==> config.mk <==
export PLATFORM = ihp-sg13g2
export DESIGN_NAME = conv_mac_engine
export DESIGN_NICKNAME = d
export VERILOG_FILES = /design/src/rtl/conv_mac_engine.sv
export SDC_FILE = /design/constraint.sdc
export NUM_CORES = 1
export LEC_CHECK = 0
export BUFFER_PORTS_ARGS = -buffer_cell sg13g2_buf_1
export CORE_ASPECT_RATIO = 0.5
export CORE_UTILIZATION = 60
export DETAILED_ROUTE_END_ITERATION = 8
export GPL_ROUTABILITY_DRIVEN = 0
export PLACE_DENSITY = 0.78
export SYNTH_ARGS = -nofsm -noshare
export SYNTH_HDL_FRONTEND = slang
export SYNTH_SLANG_ARGS = --single-unit
==> constraint.sdc <==
create_clock -name clock -period 4.9 [get_ports clock]
set_input_delay 0.49 -clock clock [delete_from_list [all_inputs] [get_ports clock]]
set_output_delay 0.49 -clock clock [all_outputs]
set_load 0.1 [all_outputs]
==> src/rtl/conv_mac_engine.sv <==
// conv_mac_engine: sequential KxK window engine -- MAC convolution (optional ReLU) or max-pool,
// one tap per cycle over a latched operand window, saturated signed result.
module conv_mac_engine #(
   parameter int N = 8,
   parameter int K = 3,
   parameter int SHIFT = 0
) (
   input  logic             clock,
   input  logic             reset,
   input  logic             start,
   input  logic [1:0]       mode,
   input  logic [K*K*N-1:0] pix_in,
   input  logic [K*K*N-1:0] fil_in,
   output logic             busy,
   output logic             done,
   output logic             err,
   output logic [N-1:0]     result
);
   localparam int T = K * K;
   localparam int ACCW = 2 * N + $clog2(T);
   localparam int IW = (T > 1) ? $clog2(T) : 1;
   localparam logic signed [ACCW-1:0] MAXV = {{(ACCW-N+1){1'b0}}, {(N-1){1'b1}}};
   localparam logic signed [ACCW-1:0] MINV = {{(ACCW-N+1){1'b1}}, {(N-1){1'b0}}};
   typedef enum logic [1:0] {IDLE, RUN, DONE} state_t;
   state_t state, state_n;
   logic [T*N-1:0] pix_q, fil_q;
   logic [1:0] mode_q;
   logic [IW-1:0] idx;
   logic signed [ACCW-1:0] acc, acc_next, ext_p, ext_prod, sh;
   logic signed [N-1:0] p, f, sat, res_n, result_q;
   logic signed [2*N-1:0] prod;
   logic last, accept;
   assign p = pix_q[idx*N +: N];
   assign f = fil_q[idx*N +: N];
   assign prod = p * f;
   assign ext_p = ACCW'(p);
   assign ext_prod = ACCW'(prod);
   assign last = idx == IW'(T - 1);
   assign accept = state == IDLE && start;
   assign result = result_q;
   // Max-pool seeds the running maximum with tap 0 instead of the cleared accumulator.
   always_comb begin
      acc_next = mode_q == 2'b10 ? ((idx == '0 || ext_p > acc) ? ext_p : acc) : acc + ext_prod;
      sh = acc_next >>> SHIFT;
      sat = sh > MAXV ? MAXV[N-1:0] : sh < MINV ? MINV[N-1:0] : sh[N-1:0];
      res_n = mode_q == 2'b11 ? '0 : mode_q == 2'b10 ? acc_next[N-1:0] : (mode_q == 2'b01 && sat[N-1]) ? '0 : sat;
   end
   always_ff @(posedge clock) begin
      if (reset) state <= IDLE;
      else state <= state_n;
   end
   always_comb begin
      state_n = state == IDLE ? (start ? RUN : IDLE) : state == RUN ? (last ? DONE : RUN) : IDLE;
   end
   always_comb begin
      busy = state != IDLE;
      done = state == DONE;
      err = state == DONE && mode_q == 2'b11;
   end
   always_ff @(posedge clock) begin
      if (reset) begin
         pix_q <= '0;
         fil_q <= '0;
         mode_q <= '0;
         acc <= '0;
         idx <= '0;
         result_q <= '0;
      end else if (accept) begin
         pix_q <= pix_in;
         fil_q <= fil_in;
         mode_q <= mode;
         acc <= '0;
         idx <= '0;
      end else if (state == RUN) begin
         acc <= acc_next;
         idx <= last ? idx : idx + 1'b1;
         if (last) result_q <= res_n;
      end
   end
endmodule

# Word-level counts from Yosys, hierarchy flattened
# Cells that the tools add are included.
[word_totals]
reg_bits = 180
inputBits = 149
output_inout_bits = 11
elab_cells = 44
[op_classes]
add_sub_neg = 2
mul = 1
magnitude_cmp = 3
eq_ne = 6
shift = 2
muxes = 11
bitwise_logic = 2
reduce_logical = 10
[ops]
columns = ["operator", "count"]
rows = [
  ["$shiftx 72x8->8", 2],
  ["$mux 20", 2],
  ["$mux 8", 5],
  ["$add 20x16->20", 1],
  ["$gt 20x8->1 const B", 1],
  ["$gt 8x20->1", 1],
  ["$lt 20x8->1 const B", 1],
  ["$mul 8x8->16", 1],
  ["$eq 2x2->1 const B", 3],
  ["$mux 2", 3],
  ["$add 4x1->4 const B", 1],
  ["$eq 2x1->1 const B", 2],
  ["$eq 4x4->1 const B", 1],
  ["$logic_not 4->1", 1],
  ["$logic_and 1x1->1", 3],
  ["$reduce_and 3->1", 1],
  ["$logic_not 2->1", 1],
  ["$not 1->1", 2],
  ["$reduce_and 2->1", 1],
  ["$reduce_bool 2->1", 1],
  ["$reduce_or 2->1", 1],
  ["$logic_or 1x1->1", 1],
  ["$mux 1", 1],
]

# Depth between registers and ports, before layout
# Gate-level depths: netlist of run 1.
[depth]
word_depth = 12
ltp_mapped = 34
mapped_depth_nobuf = 22

# Worst setup path after synthesis of run 1
# OpenSTA, ideal clock, no wires.
[synth_path]
path_kind = "register to register"
startpoint = "register idx[1]"
endpoint = "register result_q[6], in the netlist result[6]"
setup_time_ns = 0.118
arrival_time_ns = 3.885
required_time_ns = 4.782
slack_ns = 0.897
stages_incl_launch_ff = 31
path_buffers = 8
synth_period_minus_slack_ns = 4.003
cell_sequence = "dfrbpq_1 buf_16 buf_8 buf_8 mux4_1 nor2b_1 or4_1 buf_4 a22oi_1 xor2_1 xnor2_1 xor2_1 buf_4 nor4_1 nor4_1 and4_1 or2_1 xnor2_1 or2_1 or3_1 buf_1 a21oi_2 o21ai_1 buf_4 a221oi_1 mux2_1 a221oi_1 nand4_1 buf_2 a21o_1 and4_1"
[synth_via]
elab_chain_cells = 12
elab_cells_between_ends = 19
classes_between = "add/sub: 1; mul: 1; order compare: 3; eq/ne: 1; shift: 2; mux: 7; reduce/logical: 4"
[synth_rtl]
columns = ["item", "line_no", "text"]
rows = [
  ["from (decl)", "28", "logic [IW-1:0] idx;"],
  ["from (signal assigned)", "76", "idx <= last ? idx : idx + 1'b1;"],
  ["parallel branches: the longest is 12 deep, another holds $add 20x16->20", "n/a", ""],
  ["to (signal assigned)", "77", "if (last) result_q <= res_n;"],
  ["to (decl)", "30", "logic signed [N-1:0] p, f, sat, res_n, result_q;"],
]
# Several ways; the timed one is not identified.
# A chain may end at the register's enable or synchronous reset.

# Worst setup path in the final report of run 1
# Same ends and word-level chain as after synthesis.

==> flow_summary.json, run 1 <==
{
  "r2r_path_start": "idx[1]",
  "nWellTaps": 0,
  "ctsRootBufferMaster": "buf_16",
  "ios": 160,
  "dieWidth_um": 344,
  "setup_violators_final": 0,
  "grt_pass1_vias": 15479,
  "ir_drop_uv": 5680,
  "critical_path.startpoint": "idx[1]",
  "reg2regPathDepth": 28,
  "timing.fmax_mhz": 219,
  "syn_area_per_cell_um2": 13.0,
  "cp-end-kind": "flop",
  "clock_period_minus_final_worst_setup_slack_ns": 4.57,
  "syn_area_um2": 28700,
  "timing.reg2reg.setup_slack_ns": 0.33,
  "start_util": 0.615,
  "synthCells": 2198,
  "buffer_depth_of_the_longest_clock_path": 3,
  "wl_um": 65000,
  "worst_slew_pin_slew_ns": 0.457,
  "core_region_area_um2": 46700,
  "hpwl_reported_at_the_end_of_detailed_placement_um": 52200,
  "slew_violations": 0,
  "synth_warnings": 1,
  "remaining_drc_errors": 0,
  "setup.worst_path.end": "result[6]",
  "numClockSinks": 180,
  "cts_buffers": 49,
  "overflow": 0,
  "min_path_type": "flop to flop",
  "library_cell_with_the_largest_summed_area_after_synthesis": "dfrbpq_1",
  "finalClockSkew_ns": 0.0127,
  "slew_headroom": 0.818,
  "number_of_drc_markers_in_iteration_0": 1070,
  "status": "complete, but fails checks",
  "sw_frac_of_total": 0.248,
  "setup.worst_path.class": "flop to flop",
  "ratio_of_cells_with_drive_above_1_in_the_final_layout": 0.0437,
  "final_antenna_net_count": 0,
  "postPlaceCellArea_um2": 30100,
  "drt_pass1_iterations": 5,
  "route.vias.total": 16171,
  "ys_seq_elements": 180,
  "final.setup.worst_slack_ns": 0.334,
  "drv_fanout": 1,
  "rr_endpoint": "result[6]",
  "cap_viol_max_count": 0,
  "nFillCells": 2294,
  "synth.top_cells.by_count": "447 x nand2_1, 258 x a21oi_1, 183 x buf_1",
  "worst_path_largest_cell_delay_ns": 0.24,
  "die_h_um": 190,
  "synth_top_cells_by_area": "dfrbpq_1 31%, nand2_1 11%, a21oi_1 8.2%",
  "ys_seq_area_frac": 0.308,
  "path_common_cell": "o21ai_1",
  "post_synth_num_cell_types": 36,
  "grt_antenna_before_repair": 0,
  "cell_with_the_most_instances_after_synthesis": "nand2_1",
  "worst_ep_arrival_time_ns": 4.74,
  "detail_route.wl_per_cell_um": 25.1,
  "timing.hold.worst_path_depth": 2,
  "grt_pass1_wl_um": 99700,
  "ys.flop_type": "dfrbpq_1",
  "grt_max_degree": 17,
  "power_leakage_nw": 1040,
  "viasPerCell": 6.26,
  "flow.area_growth_from_synthesis_pct": 14.9,
  "fp.dieArea_um2": 65300,
  "p_seq_frac": 0.399,
  "place_worst_setup_slack_ns": -0.00717,
  "critical_path.slowest_cell": "dfrbpq_2",
  "cts_max_level": 5,
  "crit_fanout": 8,
  "clk_transition_reported_paths_ns": 0.02,
  "worstSkewPairLatency_ns": 0.29,
  "part_of_the_power_in_combinational_logic": 0.222,
  "layout.cell_area.non_filler_um2": 33000,
  "powerDensity_nw_per_um2": 163,
  "p_switching_mw": 1.33,
  "grtUsageTotal": 0.126,
  "final_min_period_over_clock_period": 0.932,
  "startpoint_type": "flop",
  "port_buffers": 159,
  "report.final.hold_viol_count": 0,
  "post-synth-top-area-fraction": 0.308,
  "num-nets-final": 2724,
  "power.clock.fraction": 0.379,
  "tritoncts": "done",
  "fp-row-count": 40,
  "cp_data_required_time_ns": 5.08,
  "violations": "fanout limit",
  "antennaDiodeCount": 0,
  "p_int_mw": 4.03
}
[power groups by stage]
stage / Combinational [mW] / Clock, mW / Sequential [mW]
floorplan: 0.927 / 0 / 2.13
global placement: 1.09 / 0 / 2.15
detailed placement: 1.11 / 0 / 2.15
CTS: 1.13 / 2.04 / 2.14
global route: 1.30 / 2.11 / 2.15
finish: 1.19 / 2.03 / 2.14
[timing repair]
| action | in CTS | in global routing |
|---|---|---|
| gates cloned | 0 | 0 |
| hold endpoints to repair | 0 | 0 |
| setup buffers | 2 | 49 |
| pin swaps | 1 | 35 |
| endpoints found under the setup margin | 4 | 10 |
| hold buffers | 0 | 0 |
| resized for setup | 0 | 31 |
[critical path: cells and delay by family (launching register included)]
family	cells	cell delay [ns]
AOI/OAI and AO/OA	12	1.80
buffers and inverters	6	0.83
DFF	1	0.24
muxes	1	0.17
and+or+nand+nor	9	1.39
[registers in the layout (all words and copies together) (netlist names)]
register  cells
acc          20
pix_q        72
idx           4
mode_q        2
fil_q        72
state         2
result        8
[layout by cell type, fill, tap and decap left out, types with 3 or more instances in the layout]
master,count
buf_16,49
buf_4,5
nand3b_1,5
xnor2_1,118
nor2_1,157
nand2_1,442
nand2_2,7
nor4_2,4
a21oi_2,9
or4_1,9
or3_1,19
nand4_1,30
a221oi_1,37
a21o_1,53
mux4_1,14
nor2b_1,28
xor2_1,39
inv_1,41
and3_1,14
and2_1,45
or2_1,37
buf_2,27
nand2b_1,31
buf_8,3
buf_1,379
a22oi_1,69
o21ai_1,117
nand3_1,52
nor3_1,42
a21oi_1,253
dfrbpq_1,178
nor4_1,22
mux2_1,49
tiehi,180
and4_1,12
[metal layers]
layer	global-route usage	wire, um
Metal3	0.198	27900
Metal4	0.00364	3750
Metal5	0.00153	294
Metal2	0.309	33100
[metrics by stage]
step	hold WS, ns	utilization	cells	total power [mW]	setup TNS (ns)
2_1_floorplan	0.277	-	2377	3.05	0
3_3_place_gp	0.283	0.646	2473	3.24	0
3_5_place_dp	0.287	0.646	2473	3.27	-0.0252
4_1_cts	0.294	0.695	2536	5.30	0
5_1_grt	0.280	0.706	2585	5.55	-0.145
6_report	0.292	0.706	2585	5.36	0
[how the worst min path moves through the flow]
stage,startpoint,end,slack [ns]
global route,fil_in[20],fil_q[20],0.28
global placement,result[7],result[7],0.28
detailed placement,result[7],result[7],0.29
floorplan,fil_q[11],fil_q[11],0.28
CTS,result[7],result[7],0.29
finish,result[7],result[7],0.29
[cells by family (layout without fill, tap and decap cells)]
family	after synthesis	after routing	share of synthesized area
buf+inv	296	504	0.0945
compound gates	539	539	0.189
flops	180	180	0.308
xor+xnor	157	157	0.0795
simple gates	962	962	0.279
mux	63	63	0.0496
other cells	1	180	0.000253
[area by class of cell]
type / instances / area (um2) / area share
clock inverters: 12 / 65.3 / 0.00198
repair buffers: 414 / 3140 / 0.0952
inverters: 29 / 158 / 0.00479
tie cells: 180 / 1310 / 0.0396
clock buffers: 49 / 2220 / 0.0674
multi-input cells: 1721 / 17200 / 0.523
flip-flops and latches: 180 / 8820 / 0.268
Power figures use the tool's default switching activity.
==> run 2: changes to the inputs <==
ABC_AREA = 0   (was default)
BUFFER_PORTS_ARGS = default   (was -buffer_cell sg13g2_buf_1)
DONT_BUFFER_PORTS = 1   (was default)
PLACE_DENSITY = 0.74   (was 0.78)
==> flow_summary.json, run 2 (synthesized netlist as in run 1, its figures left out) <==
{
  "buffer_depth_of_the_longest_clock_path": 3,
  "powerDensity_nw_per_um2": 168,
  "largestRegisters": "fil_q: 72 flops, pix_q: 72 flops, acc: 20 flops",
  "die_h_um": 190,
  "grt_antenna_before_repair": 0,
  "worst_ep_arrival_time_ns": 4.86,
  "startpoint_type": "flop",
  "dieWidth_um": 344,
  "final_min_period_over_clock_period": 0.958,
  "core_region_area_um2": 46700,
  "power_leakage_nw": 1090,
  "nFillCells": 2427,
  "viasPerCell": 6.33,
  "p_int_mw": 4.01,
  "p_switching_mw": 1.30,
  "finalClockSkew_ns": 0.0194,
  "metal4_usage": 0.000976,
  "worstSkewPairLatency_ns": 0.30,
  "num-nets-final": 2555,
  "timing.fmax_mhz": 213,
  "grt_pass1_wl_um": 97600,
  "fp-row-count": 40,
  "fp.dieArea_um2": 65300,
  "timing.hold.worst_path_depth": 1,
  "ir_drop_uv": 5020,
  "setup_violators_final": 0,
  "antennaDiodeCount": 0,
  "total_power_mw": 5.31,
  "part_of_the_power_in_combinational_logic": 0.216,
  "clock_period_minus_final_worst_setup_slack_ns": 4.69,
  "drt_pass1_iterations": 5,
  "port_buffers": 0,
  "cap_viol_max_count": 0,
  "worst_hold_startpoint": "reset",
  "tritoncts": "done",
  "ios": 160,
  "r2r_path_start": "idx[0]",
  "flow.area_growth_from_synthesis_pct": 10.3,
  "grtUsageTotal": 0.125,
  "most_frequent_cells_in_the_layout": "444 x nand2_1, 254 x a21oi_1, 222 x buf_1, 180 x dfrbpq_1, 180 x tiehi",
  "drv_fanout": 1,
  "overflow": 0,
  "postPlaceCellArea_um2": 28800,
  "cp_data_required_time_ns": 5.07,
  "reg2regPathDepth": 27,
  "cts_buffers": 49,
  "ctsRootBufferMaster": "buf_16",
  "clk_transition_reported_paths_ns": 0.02,
  "timing.reg2reg.setup_slack_ns": 0.21,
  "numClockSinks": 180,
  "report.final.hold_viol_count": 0,
  "rr_endpoint": "result[4]",
  "ratio_of_cells_with_drive_above_1_in_the_final_layout": 0.0381,
  "route.vias.total": 15301,
  "grt.busiest_layer": "Metal2",
  "slew_violations": 0,
  "detail_route.wl_per_cell_um": 26.5,
  "cts_max_level": 5,
  "grt_max_degree": 151,
  "p_seq_frac": 0.403,
  "wl_um": 64100,
  "setup.worst_path.class": "flop to flop",
  "worst_slew_pin_slew_ns": 0.872,
  "final_antenna_net_count": 0,
  "power.clock.fraction": 0.381,
  "cts-hold-fix-buffers": 0,
  "globalRoutemetal3Util": 0.203,
  "sw_frac_of_total": 0.245,
  "remaining_drc_errors": 0,
  "violations": "fanout limit",
  "grt_pass1_vias": 15133,
  "nWellTaps": 0,
  "start_util": 0.615,
  "layout.cell_area.non_filler_um2": 31600,
  "hold-path-endpoint": "result[7]",
  "min_path_type": "input port to flop",
  "layout.cells.most_common": "nand2_1",
  "cp-end-kind": "flop",
  "crit_fanout": 8,
  "status": "complete, but fails checks",
  "number_of_drc_markers_in_iteration_0": 961,
  "slew_headroom": 0.652,
  "hpwl_reported_at_the_end_of_detailed_placement_um": 51100,
  "grtUsagemetal2": 0.300
}
run 2: changes by cell type in the layout (fill, tap and decap cells not counted), sizes merged:
cell,change
buf,-169
run 2: per-stage QoR:
stage	util	setup slack (ns)	hold WS [ns]	setup TNS, ns	instances
after floorplan	-	0.897	0.277	0	2377
after global placement	0.617	0.0907	0.286	0	2297
after detailed placement	0.617	-0.0133	0.291	-0.0133	2297
after CTS	0.667	0.0124	0.230	0	2360
after global routing	0.678	-0.0566	0.213	-0.267	2416
final	0.678	0.208	0.279	0	2416
run 2: repair_timing:
action | CTS | global route
resized for setup | 0 | 22
cloned | 0 | 0
pin swaps | 2 | 39
setup buffers | 2 | 56
setup endpoints to repair | 5 | 10
run 2: final cells by class:
class | instances | area, um2 | share of cell area
clock buffer | 49 | 2220 | 0.0703
clock inverter | 12 | 65.3 | 0.00206
inverter | 29 | 158 | 0.00499
multi-input combinational | 1721 | 17200 | 0.544
sequential | 180 | 8820 | 0.279
tie | 180 | 1310 | 0.0413
timing repair buffer | 245 | 1860 | 0.0587
run 2: per-layer routing:
| layer | up-vias | routed length [um] |
|---|---|---|
| Metal4 | 18 | 2440 |
| Metal2 | 6950 | 33000 |
| Metal3 | 478 | 28300 |
| Metal5 | - | 363 |
| Metal1 | 7855 | - |
run 2: power groups by stage:
stage	clock network (mW)	registers (mW)	logic, mW
finish	2.02	2.14	1.15
global route	2.09	2.14	1.26
detailed placement	0	2.15	1.08
CTS	2.03	2.14	1.09
floorplan	0	2.13	0.927
global placement	0	2.15	1.06
run 2: worst max-delay path by stage:
| stage | startpoint | end | slack [ns] | cells past startpoint |
|---|---|---|---|---|
| 2_1_floorplan | idx[1] | result[6] | 0.90 | 30 |
| 3_3_place_gp | idx[1] | result[6] | 0.09 | 26 |
| 3_5_place_dp | idx[1] | result[6] | -0.01 | 26 |
| 4_1_cts | idx[1] | result[5] | 0.01 | 25 |
| 5_1_grt | idx[1] | result[1] | -0.06 | 32 |
| 6_report | idx[0] | result[4] | 0.21 | 27 |
run 2: worst max-delay path, cell delays in order (launching register included):
cell,delay [ns]
dfrbpq_1,0.26
buf_2,0.24
mux4_1,0.30
nor2b_1,0.11
or4_1,0.23
buf_1,0.12
a22oi_1,0.11
o21ai_1,0.21
nand2_1,0.16
xor2_1,0.16
xnor2_1,0.20
mux2_1,0.21
a22oi_1,0.16
a21oi_2,0.13
o21ai_1,0.10
buf_2,0.12
or2_1,0.10
or3_1,0.13
a21oi_2,0.10
o21ai_1,0.15
buf_1,0.18
a221oi_1,0.11
o21ai_1,0.24
mux2_1,0.24
a221oi_1,0.20
buf_1,0.14
o21ai_1,0.06
a21o_1,0.10
==> run 3: changes to the inputs <==
MAX_ROUTING_LAYER = Metal4   (was default)
==> flow_summary.json, run 3 (synthesized netlist as in run 1, its figures left out) <==
{
  "core_region_area_um2": 46700,
  "setup_violators_final": 0,
  "detail_route.wl_per_cell_um": 26.6,
  "port_buffers": 0,
  "buffer_depth_of_the_longest_clock_path": 3,
  "die_h_um": 190,
  "critical_path.slowest_cell": "or4_1",
  "cp_data_required_time_ns": 5.07,
  "power_leakage_nw": 1090,
  "timing.fmax_mhz": 213,
  "finalClockSkew_ns": 0.0190,
  "slew_headroom": 0.654,
  "clk_transition_reported_paths_ns": 0.02,
  "fp-row-count": 40,
  "ios": 160,
  "antennaDiodeCount": 0,
  "ratio_of_cells_with_drive_above_1_in_the_final_layout": 0.0409,
  "powerDensity_nw_per_um2": 168,
  "setup.worst_path.class": "flop to flop",
  "sequential_cell_area_um2": 8820,
  "cap_viol_max_count": 0,
  "most_frequent_cells_in_the_layout": "445 x nand2_1, 253 x a21oi_1, 221 x buf_1, 180 x dfrbpq_1, 180 x tiehi",
  "min_path_type": "input port to flop",
  "cts_buffers": 49,
  "numClockSinks": 180,
  "worstSkewPairLatency_ns": 0.30,
  "worst_path_largest_cell_delay_ns": 0.31,
  "drt_pass1_iterations": 5,
  "fin_tns_setup_ns": 0,
  "nFillCells": 2429,
  "dieWidth_um": 344,
  "grt_antenna_before_repair": 0,
  "violations": "fanout limit",
  "hpwl_reported_at_the_end_of_detailed_placement_um": 51100,
  "grt_pass1_vias": 15197,
  "cts-hold-fix-buffers": 0,
  "grtUsageTotal": 0.172,
  "slew_violations": 0,
  "status": "complete, but fails checks",
  "viasPerCell": 6.34,
  "startpoint_type": "flop",
  "grt_max_degree": 151,
  "ir_drop_uv": 5040,
  "instances_no_fill": 2419,
  "layout.cells.most_common": "nand2_1",
  "remaining_drc_errors": 0,
  "worst_slew_pin_slew_ns": 0.869,
  "tritoncts": "done",
  "final_min_period_over_clock_period": 0.958,
  "largestRegisters": "fil_q: 72 flops, pix_q: 72 flops, acc: 20 flops",
  "report.final.hold_viol_count": 0,
  "place.detailed.instances": 2297,
  "final_antenna_net_count": 0,
  "drv_fanout": 1,
  "route.vias.total": 15344,
  "flow.area_growth_from_synthesis_pct": 10.5,
  "worst_ep_arrival_time_ns": 4.86,
  "number_of_drc_markers_in_iteration_0": 968,
  "multiInputGateArea_um2": 17200,
  "num-nets-final": 2558,
  "cts_max_level": 5,
  "fp.dieArea_um2": 65300,
  "nWellTaps": 0,
  "grt_pass1_wl_um": 98100,
  "overflow": 0,
  "wl_um": 64300,
  "crit_fanout": 7,
  "clock_period_minus_final_worst_setup_slack_ns": 4.69,
  "ctsRootBufferMaster": "buf_16",
  "start_util": 0.615,
  "cp-end-kind": "flop"
}
run 3: per-stage QoR:
stage               power (mW)  worst slack, ns  utilization  instance area (um2)  hold WS, ns
global placement          3.21           0.0907        0.617                28800        0.286
detailed placement        3.23          -0.0133        0.617                28800        0.291
floorplan                 3.05            0.897            -                30000        0.277
finish                    5.31            0.207        0.679                31700        0.278
CTS                       5.26           0.0124        0.667                31100        0.230
global route              5.50          -0.0613        0.679                31700        0.213
run 3: worst paths after layout:
kind              from         to  slack, ns  cells past startpoint
max             idx[1]  result[0]       0.21                     27
min              reset  result[7]       0.28                      1
max reg2reg     idx[1]  result[0]       0.21                     27
min reg2reg  pix_q[19]  pix_q[19]       0.29                      2
run 3: per-layer routing:
layer / wire length [um] / share of wire / GRT usage / vias to the layer above
Metal1: - / - / - / 7863
Metal3: 28600 / 0.45 / 0.206 / 500
Metal4: 2620 / 0.041 / 0.000260 / 0
Metal2: 33100 / 0.51 / 0.301 / 6981
Metal5: 0 / 0 / - / -
run 3: final cells by class:
type,instances,area share
Clock buffer,49,0.0702
Clock inverter,12,0.00206
Inverter,29,0.00498
Multi-Input combinational cell,1721,0.544
Sequential cell,180,0.278
Tie cell,180,0.0412
Timing Repair Buffer,248,0.0595
run 3: power breakdown:
part           switching, mW  internal (mW)
clock                  0.567           1.46
combinational          0.695          0.455
sequential            0.0424           2.10
run 3: worst max-delay path: cells and delay by family (launching register included):
kind | cells | cell delay, ns
AO/OA/AOI/OAI | 8 | 1.16
AND/OR/NAND/NOR | 6 | 1.02
XOR/XNOR | 5 | 0.94
buffers and inverters | 6 | 0.83
multiplexers | 2 | 0.35
flip-flops | 1 | 0.26
run 3: what timing repair did:
action                                  4_1_cts  5_1_grt
endpoints found under the setup margin        5       10
resized for setup                             0       26
setup buffers                                 2       59
cloned                                        0        0
pin swaps                                     2       47
